**src/rtl/program_loader_pkg.sv**
```systemverilog
// Shared types and constants for the program loader.
// Optional checksum feature: LOADER_CHECKSUM_EN (see program_loader.sv).
package loader_pkg;

  // Loader sequencing states; CHECK and ERROR are only reachable with the
  // checksum feature built in.
  typedef enum logic [2:0] {
    IDLE   = 3'd0,
    LEN_LO = 3'd1,
    LEN_HI = 3'd2,
    BYTES  = 3'd3,
    WRITE  = 3'd4,
    CHECK  = 3'd5,
    DONE   = 3'd6,
    ERROR  = 3'd7
  } loader_state_t;

  localparam int BYTES_PER_WORD = 4;
  localparam int WORD_W         = 32;
  localparam int LEN_W          = 16;

endpackage

```
**src/rtl/program_loader_if.sv**
```systemverilog
// Byte-stream input, RAM write port and core-control outputs of the loader.
//
// Handshake: a byte transfers on a rising clock edge where i_byte_valid and
// o_byte_ready are both 1. The source holds i_byte stable while i_byte_valid
// is 1 and the byte has not yet transferred; ready never depends on valid.
// o_ram_set is a one-cycle write strobe with o_ram_addr/o_ram_data stable in
// that same cycle; the RAM write port has no back-pressure.
interface program_loader_if #(
  parameter int ADDR_W = 16,
  parameter int DATA_W = 32
);
  logic              i_start;
  logic              i_byte_valid;
  logic [7:0]        i_byte;
  logic              o_byte_ready;
  logic [ADDR_W-1:0] o_ram_addr;
  logic [DATA_W-1:0] o_ram_data;
  logic              o_ram_set;
  logic              o_cpu_reset;
  logic              o_done;
  logic              o_error;

  // Byte source / system side.
  modport master (
    output i_start, i_byte_valid, i_byte,
    input  o_byte_ready, o_ram_addr, o_ram_data, o_ram_set,
           o_cpu_reset, o_done, o_error
  );

  // Loader side.
  modport slave (
    input  i_start, i_byte_valid, i_byte,
    output o_byte_ready, o_ram_addr, o_ram_data, o_ram_set,
           o_cpu_reset, o_done, o_error
  );
endinterface

```
**src/rtl/program_loader_byte_assembler.sv**
```systemverilog
// Packs four accepted bytes, first byte into the MSB, into one 32-bit word.
// The completed word is presented combinationally alongside the 4th byte so
// the loader can register it on the same edge the byte is accepted.
module byte_assembler
  import loader_pkg::*;
(
  input  logic              i_clk,
  input  logic              i_reset_n,
  input  logic              i_clear,
  input  logic              i_valid,
  input  logic [7:0]        i_byte,
  output logic [WORD_W-1:0] o_word,
  output logic              o_word_valid
);

  logic [1:0]        cnt_q;
  logic [WORD_W-1:0] shift_q;

  // Earlier bytes move up one lane, the new byte enters at [7:0].
  assign o_word       = {shift_q[WORD_W-9:0], i_byte};
  assign o_word_valid = i_valid && (cnt_q == 2'd3);

  // Byte counter and shift register; the counter wraps to 0 after each word.
  always_ff @(posedge i_clk or negedge i_reset_n) begin
    if (!i_reset_n) begin
      cnt_q   <= 2'd0;
      shift_q <= '0;
    end else if (i_clear) begin
      cnt_q   <= 2'd0;
      shift_q <= '0;
    end else if (i_valid) begin
      cnt_q   <= cnt_q + 2'd1;
      shift_q <= o_word;
    end
  end

endmodule

```
**src/rtl/program_loader.sv**
```systemverilog
// Program loader: receives a length-prefixed byte image, writes 32-bit words
// into program RAM from address 0 and holds the core in reset until done.
// Build option: define LOADER_CHECKSUM_EN to require a trailing XOR checksum
// byte over the payload; a mismatch parks the loader in ERROR.
module program_loader
  import loader_pkg::*;
#(
  parameter int ADDR_W = 16,
  parameter int DATA_W = 32
) (
  input  logic          i_clk,
  input  logic          i_reset_n,
  program_loader_if.slave bus,
  output loader_state_t o_dbg_state
);

  loader_state_t     state_q;
  logic              byte_ready_q;
  logic [ADDR_W-1:0] ram_addr_q;
  logic [DATA_W-1:0] ram_data_q;
  logic              ram_set_q;
  logic              cpu_reset_q;
  logic              done_q;
  logic [7:0]        len_lo_q;
  logic [LEN_W-1:0]  rem_q;      // words still to be written, including current
`ifdef LOADER_CHECKSUM_EN
  logic              error_q;
  logic [7:0]        csum_q;     // running XOR of payload bytes
`endif

  logic              fire;
  logic              restart;
  logic              asm_valid;
  logic [WORD_W-1:0] asm_word;
  logic              asm_word_valid;
  logic [LEN_W-1:0]  len_word;

  assign fire      = bus.i_byte_valid && byte_ready_q;
  assign restart   = bus.i_start &&
                     (state_q == IDLE || state_q == DONE || state_q == ERROR);
  assign asm_valid = fire && (state_q == BYTES);
  assign len_word  = {bus.i_byte, len_lo_q};

  byte_assembler u_asm (
    .i_clk        (i_clk),
    .i_reset_n    (i_reset_n),
    .i_clear      (restart),
    .i_valid      (asm_valid),
    .i_byte       (bus.i_byte),
    .o_word       (asm_word),
    .o_word_valid (asm_word_valid)
  );

  // Loader sequencing with all outputs registered alongside the state.
  always_ff @(posedge i_clk or negedge i_reset_n) begin
    if (!i_reset_n) begin
      state_q      <= IDLE;
      byte_ready_q <= 1'b0;
      ram_addr_q   <= '0;
      ram_data_q   <= '0;
      ram_set_q    <= 1'b0;
      cpu_reset_q  <= 1'b1;
      done_q       <= 1'b0;
      len_lo_q     <= '0;
      rem_q        <= '0;
`ifdef LOADER_CHECKSUM_EN
      error_q      <= 1'b0;
      csum_q       <= '0;
`endif
    end else begin
      ram_set_q <= 1'b0;
      case (state_q)
        IDLE, DONE, ERROR: begin
          if (bus.i_start) begin
            state_q      <= LEN_LO;
            byte_ready_q <= 1'b1;
            cpu_reset_q  <= 1'b1;
            done_q       <= 1'b0;
            ram_addr_q   <= '0;
`ifdef LOADER_CHECKSUM_EN
            error_q      <= 1'b0;
            csum_q       <= '0;
`endif
          end
        end

        LEN_LO: begin
          if (fire) begin
            len_lo_q <= bus.i_byte;
            state_q  <= LEN_HI;
          end
        end

        LEN_HI: begin
          if (fire) begin
            rem_q <= len_word;
            if (len_word == '0) begin
`ifdef LOADER_CHECKSUM_EN
              // An empty image still carries a checksum byte (0x00).
              state_q      <= CHECK;
`else
              state_q      <= DONE;
              byte_ready_q <= 1'b0;
              cpu_reset_q  <= 1'b0;
              done_q       <= 1'b1;
`endif
            end else begin
              state_q <= BYTES;
            end
          end
        end

        BYTES: begin
          if (fire) begin
`ifdef LOADER_CHECKSUM_EN
            csum_q <= csum_q ^ bus.i_byte;
`endif
            if (asm_word_valid) begin
              ram_data_q   <= asm_word;
              ram_set_q    <= 1'b1;
              byte_ready_q <= 1'b0;
              state_q      <= WRITE;
            end
          end
        end

        WRITE: begin
          // Address advances after the strobe; wraps naturally at 2^ADDR_W.
          ram_addr_q <= ram_addr_q + ADDR_W'(1);
          rem_q      <= rem_q - LEN_W'(1);
          if (rem_q == LEN_W'(1)) begin
`ifdef LOADER_CHECKSUM_EN
            state_q      <= CHECK;
            byte_ready_q <= 1'b1;
`else
            state_q      <= DONE;
            cpu_reset_q  <= 1'b0;
            done_q       <= 1'b1;
`endif
          end else begin
            state_q      <= BYTES;
            byte_ready_q <= 1'b1;
          end
        end

        CHECK: begin
`ifdef LOADER_CHECKSUM_EN
          if (fire) begin
            byte_ready_q <= 1'b0;
            if (bus.i_byte == csum_q) begin
              state_q     <= DONE;
              cpu_reset_q <= 1'b0;
              done_q      <= 1'b1;
            end else begin
              state_q <= ERROR;
              error_q <= 1'b1;
            end
          end
`else
          state_q      <= IDLE;
          byte_ready_q <= 1'b0;
`endif
        end

        default: begin
          state_q      <= IDLE;
          byte_ready_q <= 1'b0;
        end
      endcase
    end
  end

  assign bus.o_byte_ready = byte_ready_q;
  assign bus.o_ram_addr   = ram_addr_q;
  assign bus.o_ram_data   = ram_data_q;
  assign bus.o_ram_set    = ram_set_q;
  assign bus.o_cpu_reset  = cpu_reset_q;
  assign bus.o_done       = done_q;
`ifdef LOADER_CHECKSUM_EN
  assign bus.o_error      = error_q;
`else
  assign bus.o_error      = 1'b0;
`endif
  assign o_dbg_state      = state_q;

endmodule
```
**src/flat_wrapper.sv**
```systemverilog
// flat-port wrapper written by rule: the top's interface ports become plain ports
module program_loader_flat import loader_pkg::*;
#(
  parameter int ADDR_W = 16,
  parameter int DATA_W = 32
)
  (i_clk, i_reset_n, o_dbg_state, bus_i_start, bus_i_byte_valid, bus_i_byte, bus_o_byte_ready, bus_o_ram_addr, bus_o_ram_data, bus_o_ram_set, bus_o_cpu_reset, bus_o_done, bus_o_error);
  program_loader_if #(.ADDR_W(ADDR_W), .DATA_W(DATA_W)) bus_i ();
  input  logic i_clk;
  input  logic i_reset_n;
  output loader_state_t o_dbg_state;
  input wire logic [$bits(bus_i.i_start)-1:0] bus_i_start;
  input wire logic [$bits(bus_i.i_byte_valid)-1:0] bus_i_byte_valid;
  input wire logic [$bits(bus_i.i_byte)-1:0] bus_i_byte;
  output wire logic [$bits(bus_i.o_byte_ready)-1:0] bus_o_byte_ready;
  output wire logic [$bits(bus_i.o_ram_addr)-1:0] bus_o_ram_addr;
  output wire logic [$bits(bus_i.o_ram_data)-1:0] bus_o_ram_data;
  output wire logic [$bits(bus_i.o_ram_set)-1:0] bus_o_ram_set;
  output wire logic [$bits(bus_i.o_cpu_reset)-1:0] bus_o_cpu_reset;
  output wire logic [$bits(bus_i.o_done)-1:0] bus_o_done;
  output wire logic [$bits(bus_i.o_error)-1:0] bus_o_error;
  assign bus_i.i_start = bus_i_start;
  assign bus_i.i_byte_valid = bus_i_byte_valid;
  assign bus_i.i_byte = bus_i_byte;
  assign bus_o_byte_ready = bus_i.o_byte_ready;
  assign bus_o_ram_addr = bus_i.o_ram_addr;
  assign bus_o_ram_data = bus_i.o_ram_data;
  assign bus_o_ram_set = bus_i.o_ram_set;
  assign bus_o_cpu_reset = bus_i.o_cpu_reset;
  assign bus_o_done = bus_i.o_done;
  assign bus_o_error = bus_i.o_error;
  program_loader #(.ADDR_W(ADDR_W), .DATA_W(DATA_W)) u_core (.i_clk(i_clk), .i_reset_n(i_reset_n), .bus(bus_i), .o_dbg_state(o_dbg_state));
endmodule
```
**config.mk**
```make
export PLATFORM = asap7
export DESIGN_NAME = program_loader_flat
export DESIGN_NICKNAME = d
export VERILOG_FILES = /design/src/rtl/program_loader_pkg.sv /design/src/rtl/program_loader_if.sv /design/src/rtl/program_loader_byte_assembler.sv /design/src/rtl/program_loader.sv /design/src/flat_wrapper.sv
export SDC_FILE = /design/constraint.sdc
export NUM_CORES = 1
export LEC_CHECK = 0
export BUFFER_PORTS_ARGS = -buffer_cell BUFx4_ASAP7_75t_R
export CAP_MARGIN = 25
export CORE_MARGIN = 1
export CORE_UTILIZATION = 45
export CORNER = WC
export DETAILED_ROUTE_END_ITERATION = 10
export PLACE_DENSITY = 0.71
export SYNTH_ARGS = -nofsm -noshare
export SYNTH_HDL_FRONTEND = slang
export SYNTH_HIERARCHICAL = 1
export SYNTH_MINIMUM_KEEP_SIZE = 0
export SYNTH_SLANG_ARGS = --single-unit
```
**constraint.sdc**
```tcl
# times in ps, capacitances in fF
create_clock -name i_clk -period 1190 [get_ports i_clk]
set_input_delay 238 -clock i_clk [delete_from_list [all_inputs] [get_ports i_clk]]
set_output_delay 238 -clock i_clk [all_outputs]
set_load 2 [all_outputs]
```
# After elaboration in Yosys (flattened, before gate mapping)

Index checks and enable logic that the tools add are counted.

Register bits: 105
Bits of input ports: 12

Add/subtract/negate cells: 3
Eq/ne operators: 17
Multiplexer cells: 33
Reductions and logical operators: 21

Operator list:

| cell                                                 | count |
|---|---|
| case mux 16 bit (2 select lines)                     | 2 |
| two-way mux 24 bit                                   | 2 |
| two-way mux 16 bit                                   | 2 |
| two-way mux 3 bit                                    | 7 |
| case mux 3 bit (6 select lines)                      | 1 |
| adder 16 x 1 -> 16 bit, second input constant        | 1 |
| equality test 16 x 1 -> 1 bit, second input constant | 1 |
| logical NOT 16 bit                                   | 1 |
| subtractor 16 x 1 -> 16 bit, second input constant   | 1 |
| two-way mux 1 bit                                    | 14 |
| equality test 3 bit, second input constant           | 4 |
| != test 2 x 1 -> 1 bit, second input constant        | 6 |
| AND reduction 5 bit                                  | 2 |
| AND reduction 7 bit                                  | 1 |
| equality test 3 x 2 -> 1 bit, second input constant  | 2 |
| case mux 1 bit (3 select lines)                      | 2 |
| AND reduction 2 bit                                  | 3 |
| nonzero test 2 bit                                   | 3 |
| case mux 1 bit (5 select lines)                      | 1 |
| nonzero test 5 bit                                   | 1 |
| logical AND 1 bit                                    | 4 |
| two-way mux 2 bit                                    | 2 |
| != test 2 bit, second input constant                 | 2 |
| equality test 3 x 1 -> 1 bit, second input constant  | 1 |
| other kinds (7)                                      | 8 |

# Longest topological paths before layout

Gate-level depths: netlist of run 1.

Depth in word-level cells: 6
Gate-level depth with buffers: 14

# By module

The synthesis of run 1 kept the hierarchy.

By module, submodules not included:

| module         | times used | cells an instance | area each (µm²) | sequential area each (µm²) |
|---|---|---|---|---|
| program_loader | 1          | 435               | 60.478          | 29.947 |
| byte_assembler | 1          | 148               | 21.054          | 9.856 |

# Worst setup path before layout of run 1

OpenSTA, ideal clock, no wires.

Kind: input to register
Start: in bus_i_byte[7]
End: reg u_core.u_asm.shift_q[10]
Data arrival time: 743.6 ps
Required time: 1,178.8 ps
Slack: 435.3 ps
Cell stages on the path: 11
Buffers on the path: 3
Path through: OR4x1 > OR5x1 > OA21x2 > AND2x2 > OR5x1 > BUFx6f > INVx1 > INVx1 > BUFx2 > OA211x2 > BUFx2

RTL lines:

| item                   | line                                | text |
|---|---|---|
| start: declaration     | flat_wrapper.sv:14                  | `input wire logic [$bits(bus_i.i_byte)-1:0] bus_i_byte;` |
| end signal: assignment | program_loader_byte_assembler.sv:33 | `shift_q <= o_word;` |
| end: declaration       | program_loader_byte_assembler.sv:17 | `logic [WORD_W-1:0] shift_q;` |

# Worst setup path after layout of run 1

Start: reg u_core.state_q[1], in the netlist u_core/o_dbg_state[1]
End: reg u_core.ram_data_q[3], in the netlist u_core/bus.o_ram_data[3]

Longest elaborated chain between the ends: 4

Ends and longest elaborated chain:

| item                                 | line                                | text |
|---|---|---|
| start: declaration                   | program_loader.sv:17                | `loader_state_t state_q;` |
| start signal: assignment             | program_loader.sv:57                | `state_q <= IDLE;` |
| start signal: assignment             | program_loader.sv:75                | `state_q <= LEN_LO;` |
| start signal: assignment             | program_loader.sv:90                | `state_q <= LEN_HI;` |
| equality test 3 x 2 -> 1 bit         | program_loader.sv:41                | `assign asm_valid = fire && (state_q == BYTES);` |
| logical AND 1 bit                    | program_loader.sv:41                |  |
| net u_core.asm_valid                 | program_loader.sv:33                | `logic asm_valid;` |
| logical AND 1 bit                    | program_loader_byte_assembler.sv:21 | `assign o_word_valid = i_valid && (cnt_q == 2'd3);` |
| AND reduction 3 bit (no source line) | --                                  |  |
| end signal: assignment               | program_loader.sv:119               | `ram_data_q <= asm_word;` |
| end: declaration                     | program_loader.sv:20                | `logic [DATA_W-1:0] ram_data_q;` |

The timed path passes the listed nets, and every way through them passes these cells.
A chain may end at the register's enable or synchronous reset.

==> results_dict.tcl, run 1 <==
set metrics [dict create \
    numPortBuffers 66 \
    outcome "complete, no violations" \
    synth_seq_area_share 0.488 \
    vias 5297 \
    wl_microns 1470 \
    ir_worst_vdd_mv 0.698 \
    antenna_cells 0 \
    finalSetupTns_ps 0 \
    swShare 0.306 \
    clock-sinks 105 \
    drt-initial-drc-count 210 \
    cp-startpoint "u_core/o_dbg_state[1]" \
    die_w_microns 15.5 \
    m4_length_microns 106 \
    seqCellArea_sq_um 39.8 \
    reg2reg_slack_ps 339 \
    cap_violations 0 \
    cts_setup_buffers 0 \
    numCtsBuffers 9 \
    p_comb_frac 0.058 \
    route.detailed.drc 0 \
    htree_levels 3 \
    yosys.area_share.adder 0 \
    seqPwrFrac 0.539 \
    crit_path_start_kind "flop" \
    synth_top_cell_area_share 0.488 \
    ys_types 36 \
    post_cts_resized 0 \
    m4_usage 0.0179 \
    worstHoldEndpoint "u_core/rem_q[6]" \
    via_per_inst 6.55 \
    grt_pass1_vias 4852 \
    synth_seq_cells 105 \
    netlist_area_sq_um 81.5 \
    whs_path_depth 1 \
    antenna_left 0 \
    yosysMostFrequentCell "DFFASRHQNx1" \
    synth_warnings 34 \
    rsz0062_at_grt "false" \
    required_ps 1285 \
    stdcell_area_sq_um 91.9 \
    synth-async-reset-ratio 1.00 \
    powerDensity_nw_per_um2 1270 \
    grt_use_m2 0.177 \
    grt_pass1_wl_microns 2380 \
    slew_headroom 0.204 \
    place_congestion 0.564 \
    synth_comb_area_leader "simple AND/OR/NAND/NOR gates" \
    p_sw_uw 35.8 \
    max_stage_delay_ps 159 \
    timing.fmax_mhz 1180 \
    die_y_microns 15.5 \
    std_cell_rows 49 \
    crit_slowest_cell "AND2x2" \
    drtPass1Iterations 2 \
    clkLatencyLatePin_ps 100 \
    yosys.area_share.xor_xnor 0.00984 \
    total_power_uw 117 \
    nets 718 \
    path_max_fanout 38 \
    die_area_sq_um 239 \
    path_clk_slew_ps 51 \
    slew_viol_final 0 \
    m2_length_microns 576 \
    drive_gt1_frac 0.229 \
    period_share 0.715 \
    leakage_uw 1.03 \
    yosys.area_share.simple 0.184 \
    skew_ps 9.43 \
    cts_tree "built" \
    crit_path_end_kind "flop" \
    synth_compound_area_frac 0.181 \
    ctsRootBufferMaster "BUFx4" \
    ios 68 \
    tightest_slew_ps 255 \
    yosys-top-cells-area "DFFASRHQNx1 49%, AO21x1 6.4%, INVx1 5.4%, NAND2x1 5.0%, NOR2x1 3.9%" \
    gr-total-overflow 0 \
    final.fill_count 913 \
    worst_r2r_endpoint "u_core/bus.o_ram_data[3]" \
    yosys_most_used_dff "DFFASRHQNx1" \
    track_usage 0.0754 \
    min_path_type "flop to flop" \
    rr_worst_depth 8 \
    wl_m3_microns 740 \
    start_util 0.460 \
    clockBufferDepth 2 \
    min-delay-start "u_core/rem_q[6]" \
    arrival_ps 946 \
    hold_viol_final 0 \
    r2r_start "u_core/o_dbg_state[1]" \
    synth_cells 583 \
    setup_viol 0 \
    p_int_uw 80.1 \
    dpl_cell_area_sq_um 89.7 \
    synth_top_cell_by_area "DFFASRHQNx1" \
    cts_hold_buf 0 \
    clockPowerShare 0.403 \
    synthTopCellsByCount "105 x DFFASRHQNx1, 101 x INVx1, 60 x AO21x1, 47 x NAND2x1, 37 x BUFx2" \
    wl_per_cell_microns 1.81 \
    avgSynthCellArea_sq_um 0.140 \
    crit_chain "INVx2 -> AND2x2 -> AND3x1 -> BUFx2 -> AND2x2 -> BUFx2 -> NOR2x1 -> AO21x1" \
    gr-usage-m3 0.151 \
    syn2layout_area_growth_pct 12.7 \
    post-route-min-period_ps 851 \
    busiest_layer "M2" \
    core_sq_um 177 \
    dp_hpwl_microns 1060 \
    crit_type "flop to flop" \
    grt_max_degree 77 \
    multiInputGateArea_sq_um 30.6 \
]
-- placed cells by master (no fill, tap or decap), types with 2 or more instances in the layout --
cell type | Yosys | layout
DFFASRHQNx1 | 105 | 105
TIEHIx1 | 2 | 105
INVx1 | 101 | 101
BUFx4 | 0 | 75
AO21x1 | 60 | 60
NAND2x1 | 47 | 47
NOR2x1 | 36 | 36
OA211x2 | 25 | 25
AND3x1 | 22 | 22
OA21x2 | 18 | 18
OR3x1 | 17 | 17
AND2x2 | 15 | 15
AOI21x1 | 13 | 13
OAI21x1 | 9 | 9
AND5x1 | 6 | 6
AOI22x1 | 6 | 6
XNOR2x2 | 5 | 5
INVx6 | 0 | 4
AND4x1 | 4 | 4
OR2x2 | 4 | 4
AO32x1 | 4 | 4
AO221x1 | 4 | 4
BUFx2 | 37 | 4
OR4x1 | 3 | 3
OR5x1 | 3 | 3
OR4x2 | 3 | 3
OR5x2 | 2 | 2
-- worst max-delay path by stage --
stage	cells past startpoint	slack (ps)	to
2_1_floorplan	11	435	u_core/u_asm/shift_q[10]
3_3_place_gp	7	302	u_core/bus.o_ram_data[7]
3_5_place_dp	7	289	u_core/bus.o_ram_data[3]
4_1_cts	8	342	u_core/bus.o_ram_data[3]
5_1_grt	8	302	u_core/bus.o_ram_data[3]
6_report	8	339	u_core/bus.o_ram_data[3]
-- cell type report --
cell class,count,share of cell area
Sequential cell,105,0.433
Clock inverter,6,0.0124
Tie cell,106,0.0505
Clock buffer,10,0.0119
Inverter,103,0.0508
Multi-Input combinational cell,310,0.333
Timing Repair Buffer,71,0.0777
Tap cell,98,0.0311
-- critical path: cells and delay by family (launching register included) --
kind | cells | cell delay, ps
AND/OR/NAND/NOR | 4 | 332
buffers and inverters | 3 | 307
AO/OA/AOI/OAI | 1 | 38
flip-flops | 1 | 154
-- power groups by stage --
stage,clock [uW],sequential (uW),combinational (uW)
global route,49.7,63.0,7.29
detailed placement,0,65.1,6.70
finish,47.2,63.0,6.77
global placement,0,65.1,6.65
floorplan,0,65.0,4.05
CTS,47.3,62.9,6.69
-- logic make-up (layout without fill, tap and decap cells) --
kind of cell,count (synthesis),count (layout)
buffers and inverters,165,190
and+or+nand+nor,164,164
other,3,106
DFF,105,105
AOI/OAI and AO/OA,141,141
xor gates and xnor gates,5,5
-- state kept, by name (all words and copies together), names as in the netlist, 2 cells and up --
signal and count:
u_core/bus.o_ram_data 32, u_core/o_dbg_state 3, u_core/bus.o_ram_addr 16, u_core/u_asm/cnt_q 2, u_core/rem_q 16, u_core/u_asm/shift_q 24
u_core/len_lo_q 8
-- metrics by stage --
stage,hold WS (ps),worst slack [ps],utilization,cells
finish,84.4,339,0.519,809
global route,87.7,302,0.519,809
CTS,84.9,342,0.519,809
detailed placement,84.7,289,0.506,793
global placement,84.7,302,0.506,793
floorplan,79.7,435,-,686
-- layer usage --
layer,vias up,share of wire
M1,2007,-
M2,2937,0.39
M3,303,0.50
M4,50,0.072
M5,0,0.030
M6,0,0
M7,-,0
(Power assumes the default switching activity.)
==> inputs of run 2 (changes only) <==
- PLACE_DENSITY: 0.71 -> 0.73
- clock period: 1190 -> 718 ps (I/O delays scaled with it)
==> run 2 against run 1 <==
Net effect:
- utilization barely moved
- fmax grew 36%
- combinational power is 60% higher
- critical endpoint is now u_core/u_asm/shift_q[5]
- largest power group unchanged
==> results_dict.tcl, run 2 (synthesis results as in run 1) <==
set metrics [dict create \
    crit_slowest_cell "DFFASRHQNx1" \
    grt_max_degree 60 \
    nets 725 \
    post-route-min-period_ps 626 \
    path_clk_slew_ps 47 \
    gr-total-overflow 0 \
    start_util 0.460 \
    htree_levels 3 \
    grt_pass1_vias 4863 \
    place_congestion 0.571 \
    numPortBuffers 66 \
    wl_per_cell_microns 1.84 \
    cp_num_buf_inv 2 \
    die_area_sq_um 239 \
    die_w_microns 15.5 \
    worst_r2r_endpoint "u_core/u_asm/shift_q[5]" \
    track_usage 0.0768 \
    layout_setup_ws_ps 91.8 \
    seqCellArea_sq_um 39.8 \
    crit_chain "AND5x1 -> AND5x1 -> AOI21x1 -> OR5x1 -> INVx1 -> INVx1 -> OA211x2" \
    drtPass1Iterations 4 \
    grt_pass1_wl_microns 2430 \
    critPathTopFamily "simple AND/OR/NAND/NOR gates" \
    core_sq_um 177 \
    slew_viol_final 0 \
    powerDensity_nw_per_um2 2040 \
    path_max_fanout 26 \
    clockBufferDepth 2 \
    crit_path_start_kind "flop" \
    finalSetupTns_ps 0 \
    dp_hpwl_microns 1100 \
    drt-initial-drc-count 196 \
    clock-sinks 105 \
    cts_hold_buf 0 \
    clkLatencyLatePin_ps 99 \
    antenna_cells 0 \
    numCtsBuffers 9 \
    r2r_start "u_core/rem_q[7]" \
    min_path_type "input port to asynchronous set/reset pin" \
    max_stage_delay_ps 126 \
    largest_register_ffs 32 \
    wl_microns 1500 \
    leakage_uw 1.05 \
    drive_gt1_frac 0.237 \
    reg2reg_slack_ps 92 \
    ir_worst_vdd_mv 0.798 \
    multiInputGateArea_sq_um 30.6 \
    rsz0062_at_grt "false" \
    rr_worst_depth 7 \
    m2_length_microns 589 \
    skew_ps 7.87 \
    route.detailed.drc 0 \
    via_per_inst 6.71 \
    tightest_slew_ps 232 \
    ios 68 \
    post-place-ws_ps 29.0 \
    antenna_left 0 \
    cts_setup_buffers 0 \
    cts_tree "built" \
    std_cell_rows 49 \
    vias 5477 \
    wl_m3_microns 746 \
    crit_type "flop to flop" \
    final.fill_count 899 \
    arrival_ps 720 \
    ctsRootBufferMaster "BUFx4" \
    slew_headroom 0.276 \
    timing.fmax_mhz 1600 \
    period_share 0.872 \
    cap_violations 0 \
    hold_viol_final 0 \
    outcome "complete, no violations" \
    required_ps 812 \
    post_cts_resized 0 \
    setup_viol 0 \
    crit_path_end_kind "flop" \
    m4_length_microns 120 \
    final_cell_mix "105 x DFFASRHQNx1, 105 x TIEHIx1, 101 x INVx1" \
    die_y_microns 15.5 \
    syn2layout_area_growth_pct 12.8 \
]
[run 2: how the worst max path moves through the flow]
stage	from	end	slack, ps	cells after the start
2_1_floorplan	bus_i_byte[7]	u_core/u_asm/shift_q[10]	58	11
3_3_place_gp	bus_i_byte[7]	u_core/u_asm/shift_q[4]	29	9
3_5_place_dp	bus_i_byte[7]	u_core/u_asm/shift_q[21]	29	9
4_1_cts	u_core/rem_q[7]	u_core/u_asm/shift_q[16]	95	7
5_1_grt	u_core/rem_q[7]	u_core/u_asm/shift_q[3]	65	7
6_report	u_core/rem_q[7]	u_core/u_asm/shift_q[5]	92	7
[run 2: worst reg2reg max path, stage delays in order, from the launching register on]
cell         delay [ps]
DFFASRHQNx1         126
AND5x1               86
AND5x1               95
AOI21x1              37
OR5x1                76
INVx1                17
INVx1                74
OA211x2             112
[run 2: final cells by class]
cell class                 count  share of cell area
sequential                   105               0.433
multi-input combinational    310               0.332
timing repair buffer          78              0.0850
inverter                     103              0.0507
tie                          106              0.0504
tap                           98              0.0311
clock buffer                  11              0.0127
clock inverter                 5             0.00523
[run 2: power breakdown]
group	switching (uW)	internal, uW
combinational	7.60	2.48
sequential	0.659	103
clock	46.4	25.8
[run 2: per-layer routing]
| layer | vias up | share of wire | track usage |
|---|---|---|---|
| M1 | 2021 | - | - |
| M2 | 3088 | 0.39 | 0.188 |
| M3 | 320 | 0.50 | 0.148 |
| M4 | 48 | 0.080 | 0.0160 |
| M5 | 0 | 0.032 | 0.0246 |
| M6 | 0 | 0 | 0 |
| M7 | - | 0 | 0 |
[run 2: per-stage QoR]
stage	std cells	util	power (uW)	cell area [sq um]	hold WS (ps)
detailed placement	800	0.510	118	90.3	86.2
global placement	800	0.510	118	90.3	82.5
floorplan	686	-	114	86.0	79.7
global route	816	0.519	192	92.0	80.8
finish	816	0.519	187	92.0	77.9
CTS	816	0.519	188	92.0	82.7
